**config.mk**
```make
export PLATFORM = ihp-sg13g2
export DESIGN_NAME = mem_fifo_ctrl
export DESIGN_NICKNAME = d
export VERILOG_FILES = /design/src/rtl/mem_fifo_pkg.sv /design/src/rtl/mem_rd_prefetch_buf.sv /design/src/rtl/mem_fifo_ctrl.sv
export SDC_FILE = /design/constraint.sdc
export NUM_CORES = 1
export LEC_CHECK = 0
export BUFFER_PORTS_ARGS = -buffer_cell sg13g2_buf_4
export CAP_MARGIN = 0
export CORE_UTILIZATION = 57
export CTS_CLUSTER_SIZE = 8
export DETAILED_ROUTE_END_ITERATION = 8
export PLACE_DENSITY = 0.93
export SETUP_SLACK_MARGIN = 0.4
export SYNTH_ARGS = -nofsm -noshare
export SYNTH_HDL_FRONTEND = slang
export SYNTH_SLANG_ARGS = --single-unit
export TNS_END_PERCENT = 50
```
**constraint.sdc**
```tcl
create_clock -name clk -period 1.4 [get_ports clk]
set_clock_uncertainty 0.15 [all_clocks]
set_input_delay 0.14 -clock clk [delete_from_list [all_inputs] [get_ports clk]]
set_output_delay 0.14 -clock clk [all_outputs]
set_load 0.005 [all_outputs]
```
**src/rtl/mem_fifo_pkg.sv**
```systemverilog
// Shared constants for the packet-RAM FIFO controller and its prefetch buffer.
package mem_fifo_pkg;

    localparam int DATA_W     = 64;          // payload width, matches the RAM word
    localparam int DEPTH      = 4;           // RAM entries
    localparam int ADDR_W     = 2;           // log2(DEPTH)
    localparam int RD_LAT     = 2;           // clocks from mem_rd_en sample to valid mem_rd_data
    localparam int OBUF_DEPTH = RD_LAT + 2;  // prefetch buffer entries

    localparam int MEM_CNT_W  = 3;           // holds 0..DEPTH
    localparam int OBUF_CNT_W = 3;           // holds 0..OBUF_DEPTH
    localparam int LEVEL_W    = 4;           // holds 0..DEPTH+OBUF_DEPTH

    localparam logic [MEM_CNT_W-1:0]  MEM_FULL  = MEM_CNT_W'(DEPTH);
    localparam logic [OBUF_CNT_W-1:0] OBUF_FULL = OBUF_CNT_W'(OBUF_DEPTH);

    // Number of reads currently travelling through the RAM pipeline.
    function automatic logic [OBUF_CNT_W-1:0] count_ones(input logic [RD_LAT-1:0] bits);
        logic [OBUF_CNT_W-1:0] total;
        total = '0;
        for (int i = 0; i < RD_LAT; i++) begin
            total = total + OBUF_CNT_W'(bits[i]);
        end
        return total;
    endfunction

endpackage

```
**src/rtl/mem_rd_prefetch_buf.sv**
```systemverilog
// Small register FIFO that catches RAM read data and presents a zero-latency head.
// The controller's credit accounting guarantees a push never meets a full buffer.
module mem_rd_prefetch_buf
    import mem_fifo_pkg::*;
(
    input  logic                  clk,
    input  logic                  rst,
    input  logic                  push,
    input  logic [DATA_W-1:0]     push_data,
    input  logic                  pop,
    output logic [DATA_W-1:0]     head_data,
    output logic [OBUF_CNT_W-1:0] count
);

    localparam int PTR_W = $clog2(OBUF_DEPTH);

    logic [DATA_W-1:0] entries [OBUF_DEPTH];
    logic [PTR_W-1:0]  wr_ptr;
    logic [PTR_W-1:0]  rd_ptr;
    logic              do_push;
    logic              do_pop;

    assign do_pop    = pop && (count != '0);
    assign do_push   = push && (count != OBUF_FULL);
    assign head_data = entries[rd_ptr];

    // Storage, pointers and occupancy; push and pop in one cycle are both honoured.
    always_ff @(posedge clk) begin
        if (rst) begin
            wr_ptr <= '0;
            rd_ptr <= '0;
            count  <= '0;
            for (int i = 0; i < OBUF_DEPTH; i++) begin
                entries[i] <= '0;
            end
        end else begin
            if (do_push) begin
                entries[wr_ptr] <= push_data;
                wr_ptr          <= wr_ptr + PTR_W'(1);
            end
            if (do_pop) begin
                rd_ptr <= rd_ptr + PTR_W'(1);
            end
            case ({do_push, do_pop})
                2'b10:   count <= count + OBUF_CNT_W'(1);
                2'b01:   count <= count - OBUF_CNT_W'(1);
                default: count <= count;
            endcase
        end
    end

endmodule

```
**src/rtl/mem_fifo_ctrl.sv**
```systemverilog
// FIFO controller owning both ports of the 4x64 packet RAM. Writes go straight
// to the RAM; reads are issued ahead of demand into a prefetch buffer so the
// consumer sees a zero-latency stream despite the RAM's fixed read latency.
//
// Handshakes: a word moves on a port exactly on a clock edge where valid and
// ready are both 1. in_ready and out_valid depend only on registered state
// (and rst), never on the partner's valid/ready in the same cycle.
module mem_fifo_ctrl
    import mem_fifo_pkg::*;
(
    input  logic               clk,
    input  logic               rst,
    input  logic               in_valid,
    output logic               in_ready,
    input  logic [DATA_W-1:0]  in_data,
    output logic               out_valid,
    input  logic               out_ready,
    output logic [DATA_W-1:0]  out_data,
    output logic               mem_wr_en,
    output logic [ADDR_W-1:0]  mem_wr_addr,
    output logic [DATA_W-1:0]  mem_wr_data,
    output logic               mem_rd_en,
    output logic [ADDR_W-1:0]  mem_rd_addr,
    input  logic [DATA_W-1:0]  mem_rd_data,
    output logic [LEVEL_W-1:0] level
);

    logic [ADDR_W-1:0]     wr_ptr;
    logic [ADDR_W-1:0]     rd_ptr;
    logic [MEM_CNT_W-1:0]  mem_count;
    logic [RD_LAT-1:0]     rd_pipe;
    logic [OBUF_CNT_W-1:0] inflight;
    logic [OBUF_CNT_W-1:0] obuf_count;
    logic                  accept;
    logic                  issue;
    logic                  land;
    logic                  pop;

    // mem_count excludes this cycle's write, so a slot is never read while written.
    assign in_ready    = !rst && (mem_count != MEM_FULL);
    assign accept      = in_valid && in_ready;
    assign mem_wr_en   = accept;
    assign mem_wr_addr = wr_ptr;
    assign mem_wr_data = in_data;

    // Issue only when the buffer has a guaranteed slot for every read in flight.
    assign inflight    = count_ones(rd_pipe);
    assign issue       = !rst && (mem_count != '0) && ((obuf_count + inflight) < OBUF_FULL);
    assign mem_rd_en   = issue;
    assign mem_rd_addr = rd_ptr;

    // The oldest pipe bit marks a cycle where RAM read data is valid.
    assign land      = rd_pipe[RD_LAT-1];
    assign out_valid = (obuf_count != '0);
    assign pop       = out_valid && out_ready;

    assign level = LEVEL_W'(mem_count) + LEVEL_W'(inflight) + LEVEL_W'(obuf_count);

    // Pointers, RAM occupancy and the in-flight read valid pipe.
    always_ff @(posedge clk) begin
        if (rst) begin
            wr_ptr    <= '0;
            rd_ptr    <= '0;
            mem_count <= '0;
            rd_pipe   <= '0;
        end else begin
            if (accept) begin
                wr_ptr <= wr_ptr + ADDR_W'(1);
            end
            if (issue) begin
                rd_ptr <= rd_ptr + ADDR_W'(1);
            end
            case ({accept, issue})
                2'b10:   mem_count <= mem_count + MEM_CNT_W'(1);
                2'b01:   mem_count <= mem_count - MEM_CNT_W'(1);
                default: mem_count <= mem_count;
            endcase
            rd_pipe <= {rd_pipe[RD_LAT-2:0], issue};
        end
    end

    mem_rd_prefetch_buf u_obuf (
        .clk       (clk),
        .rst       (rst),
        .push      (land),
        .push_data (mem_rd_data),
        .pop       (pop),
        .head_data (out_data),
        .count     (obuf_count)
    );

endmodule
```
Word-level counts from Yosys, hierarchy flattened --
Memories as Yosys holds them, arrays and structs flattened. A register that Yosys moved wholly into a read port is not among the register bits. Cells that the tools add are included.
Operators by class: add/sub/neg operators 12, magnitude comparators 1, eq/ne operators 6, mux-type cells 12, reductions and logical operators 13
Operators by type and width (count):
- $mux W64 | 1
- $reduce_or A64 Y1 | 1
- $pmux W3 S2 | 2
- $add A2 B1 Y2 const B | 4
- $logic_and A1 B1 Y1 | 7
- $add A3 B1 Y3 const B | 2
- $mux W1 | 6
- $mux W2 | 3
- $ne A3 B3 Y1 const B | 2
- $reduce_bool A3 Y1 | 2
- $sub A3 B1 Y3 const B | 2
- $add A3 B2 Y4 | 1
- $add A4 B3 Y4 | 1
- $eq A2 B1 Y1 const B | 2
- $eq A2 B2 Y1 const B | 2
- $reduce_bool A2 Y1 | 2
- $add A3 B2 Y3 | 1
- $lt A3 B3 Y1 const B | 1
- $add A1 B1 Y2 | 1
- $logic_not A1 Y1 | 1
Word-level totals: bits in registers 16, RAM bits 256, bits of input ports 132, output and inout port bits 140, word-level logic and storage cells 52, memories 1
Memory list:
- u_obuf.entries | depth 4, width 64, rd ports 1, clocked after Yosys merged registers in 1, wr ports 4, line mem_rd_prefetch_buf.sv:17 | logic [DATA_W-1:0] entries [OBUF_DEPTH];

Logic depth before layout (Yosys ltp) --
word-level depth 7, mapped depth 9, depth with buffers taken out 5

Hierarchy --
Synthesis repeated with hierarchy kept, for this count alone.
Second synthesis, totals: cell total of the unflattened synthesis 1278, area total of the unflattened synthesis 25915.1 um^2
Modules (own cells, without submodules):
- mem_rd_prefetch_buf | times used 1, cells each 1115, area each 24049.9 um^2, seq. area each 12982.0 um^2
- mem_fifo_ctrl | times used 1, cells each 163, area each 1865.2 um^2, seq. area each 440.9 um^2

Worst setup path before layout --
OpenSTA, ideal clock, no wires.
kind register to register, start point register u_obuf.count[0], end point memory u_obuf.entries[3][0], library setup time 0.122 ns, data arrival time 1.018 ns, data required time 1.128 ns, slack 0.111 ns, stages on the path, launching flop included 10, path buffers 4, period minus slack after synthesis 1.289 ns, cells stage by stage dfrbpq_1 > buf_8 > nand2b_1 > o21ai_1 > buf_4 > nor2_2 > a21oi_2 > buf_8 > buf_16 > mux2_1
RTL lines:
- start, declared | line mem_rd_prefetch_buf.sv:12 | output logic [OBUF_CNT_W-1:0] count
- start signal, assigned | line mem_rd_prefetch_buf.sv:45 | 2'b10: count <= count + OBUF_CNT_W'(1);
- start signal, assigned | line mem_rd_prefetch_buf.sv:46 | 2'b01: count <= count - OBUF_CNT_W'(1);
- start signal, assigned | line mem_rd_prefetch_buf.sv:47 | default: count <= count;
- end, declared | line mem_rd_prefetch_buf.sv:17

Worst setup path after layout --
start point register rd_pipe[1], end point output port level[3]
On the way: word-level cells in the longest chain between the ends 3
Ends and longest elaborated chain:
- start, declared | line mem_fifo_ctrl.sv:31 | logic [RD_LAT-1:0] rd_pipe;
- start signal, assigned | line mem_fifo_ctrl.sv:78 | rd_pipe <= {rd_pipe[RD_LAT-2:0], issue};
- $add A1 B1 Y2 | line mem_fifo_pkg.sv:22 | total = total + OBUF_CNT_W'(bits[i]);
- $add A3 B2 Y4 | line mem_fifo_ctrl.sv:57 | assign level = LEVEL_W'(mem_count) + LEVEL_W'(inflight) + LEVEL_W'(obuf_count);
- $add A4 B3 Y4 | line mem_fifo_ctrl.sv:57
- end, declared | line mem_fifo_ctrl.sv:25 | output logic [LEVEL_W-1:0] level
No other way between the ends.

==> out/qor.txt <==
outcome: finished, violations left
failing checks: setup timing
CTS buffer count: 44
Final Core Density: 0.8551
# DRC: 0
I/O Buffers: 143
Worst Max-Slew Pin Slew: 0.2039 ns
wl on Metal2: 38670 µm
first-pass iteration count of the detailed router: 5
total global routing track utilization: 0.1288
Worst Slack Setup Final: -0.3090 ns
root buffer cell: buf_8
Starting Density: 0.5846
Hold Path Class: in2reg
slew margin rel.: 0.9187
worst path required time: 1.11 ns
Place WS: -0.06041 ns
Post-DRT Antenna Nets: 0
Cell Pwr Density: 521.2 nW/µm²
Final nets: 2029
Fmax: 585.1 MHz
tapcell count: 0
grt ovf: 0
Pleak: 868.6 nW
DR iter-0 viols: 1193
final hold slack: 0.08945 ns
Syn Std Cell Area: 25790 µm²
drt total wl: 71210 µm
Tot Pwr: 19.66 mW
H-tree Lvls: 3
WS Path Type: reg2out
Inserted Diodes: 0
reg2reg start: u_obuf.count[0]
worst hold start: out_ready
most frequent cells after synthesis: dfrbpq_1, o21ai_1, nand2_1, mux2_1, nand2b_1
Metal4 wire len: 7495 µm
Final setup viols: 294
vias in the first global route: 11869
Worst-path clk slew: 0.03 ns
RD Place Congestion: 0.5059
final period utilization: 1.221
top-count cell post-synth: dfrbpq_1
crit path DAT: 1.42 ns
WL/cell: 37.46 µm
Die H: 247.7 µm
first-pass GRT wire length: 91300 µm
via count: 12523
dominant synthesized flop cell: dfrbpq_1
CTS Sinks: 274
Yosys top cell area share: 0.5205
CTS max path bufs: 3
boundary pin count: 272
routed wl Metal3: 25000 µm
Slew Limit Fails: 0
area leader, netlist: dfrbpq_1
yosys synthesis warning count: 1
Die Area: 61350 µm²
max-fanout violation count: 0
largest net degree at the start of global routing: 9
Netlist cell types: 38
Via density: 6.588
CTS tree: built
max-cap violation count: 0
Final Hold Viols: 0
num rows: 55
Critical Path End Type: primary output
core area: 44110 µm²
area grow syn2layout: 46.26%
max layer used: Metal5
clock latency on the worst-skew pair: 0.30 ns
post-synthesis cell count: 1264
share of cells above drive strength 1: 0.2741
Min Clock Period, post-route: 1.709 ns
Post-Syn Area per Cell: 20.40 µm²
top cells by area, synth: dfrbpq_1, mux4_1, mux2_1
post-synthesis sequential area ratio: 0.5205
critical path launch point: rd_pipe[1]
die extent in x: 247.7 µm
crit start category: register
Worst VDD drop: 7103 µV
worst-path maximum fanout: 8
RSZ-0062 raised after global routing: yes
FILL cells: 1177
antenna violations before repair: 0
hpwl dp: 38650 µm
Yosys reg bits: 274
stage by stage:
stage               setup TNS, ns  instance area, µm²  std cells
floorplan                       0               28220       1537
global placement        -0.003779               30400       1700
detailed placement         -1.417               30400       1700
CTS                        -4.295               35240       1872
global route               -52.10               37720       1901
finish                     -29.62               37720       1901
critical path, stage by stage, from the launching register on:
cell      delay (ns)
dfrbpq_2        0.21
buf_1           0.08
buf_4           0.11
and3_1          0.14
a21oi_2         0.05
nor3_2          0.12
o21ai_1         0.08
a221oi_1        0.17
buf_4           0.14
report_power, final:
part / switching [mW] / internal (mW) / total [mW]
registers: 0.0675 / 10.8 / 10.9
clock network: 2.57 / 4.71 / 7.28
logic: 0.639 / 0.881 / 1.52
total: 3.28 / 16.4 / 19.7
kinds of logic (layout without fill, tap and decap cells):
logic type | Yosys count | in the layout | share of synthesized area
simple gates | 448 | 448 | 0.1502
mux | 196 | 196 | 0.1876
buf+inv | 171 | 535 | 0.07515
flops | 274 | 274 | 0.5205
compound gates | 158 | 158 | 0.05728
xor+xnor | 16 | 16 | 0.009006
other cells | 1 | 274 | 0.0002815
worst paths after layout:
| check | depth (start not counted) | end | slack (ns) |
|---|---|---|---|
| setup / recovery | 8 | level[3] | -0.31 |
| hold / removal | 6 | u_obuf.count[0] | 0.09 |
| setup reg to reg | 10 | u_obuf.entries[3][53] | -0.21 |
| hold reg to reg | 2 | u_obuf.entries[0][27] | 0.15 |
cell type report:
cell class                      instances  area (µm²)  share of cell area
Sequential cell                       274       13440              0.3562
Timing Repair Buffer                  477        9308              0.2468
Tie cell                              274        1989             0.05273
Multi-Input combinational cell        818       10860              0.2880
Inverter                                8       50.80            0.001347
Clock buffer                           50        2072             0.05494
cell usage in the layout, fill, tap and decap left out, types with 65 or more instances in the layout:
cell	n
buf_1	86
buf_16	125
buf_4	152
dfrbpq_1	267
dlygate4sd3_1	65
mux2_1	130
nand2_2	110
nand2b_1	130
nor2b_1	70
o21ai_1	138
tiehi	274
sequential cells by signal, summed over array words and instances, names as in the netlist, named ones only:
register / cells
u_obuf.entries: 256
mem_count: 3
u_obuf.count: 3
mem_rd_addr: 2
mem_wr_addr: 2
rd_pipe: 2
u_obuf.rd_ptr: 2
u_obuf.wr_ptr: 2
routing by layer:
layer | up-vias | global-route usage
Metal3 | 875 | 0.1652
Metal4 | 11 | 0.01751
Metal1 | 5555 | -
Metal5 | - | 0
Metal2 | 6082 | 0.3555
timing repair:
action | in CTS | in global routing
pin swaps | 17 | 86
cloned | 0 | 0
hold buffers | 66 | 0
gates resized for setup | 129 | 228
setup buffers | 56 | 29
endpoints found under the setup margin | 343 | 346
endpoints found under the hold margin | 260 | 0
(Power assumes the default switching activity.)
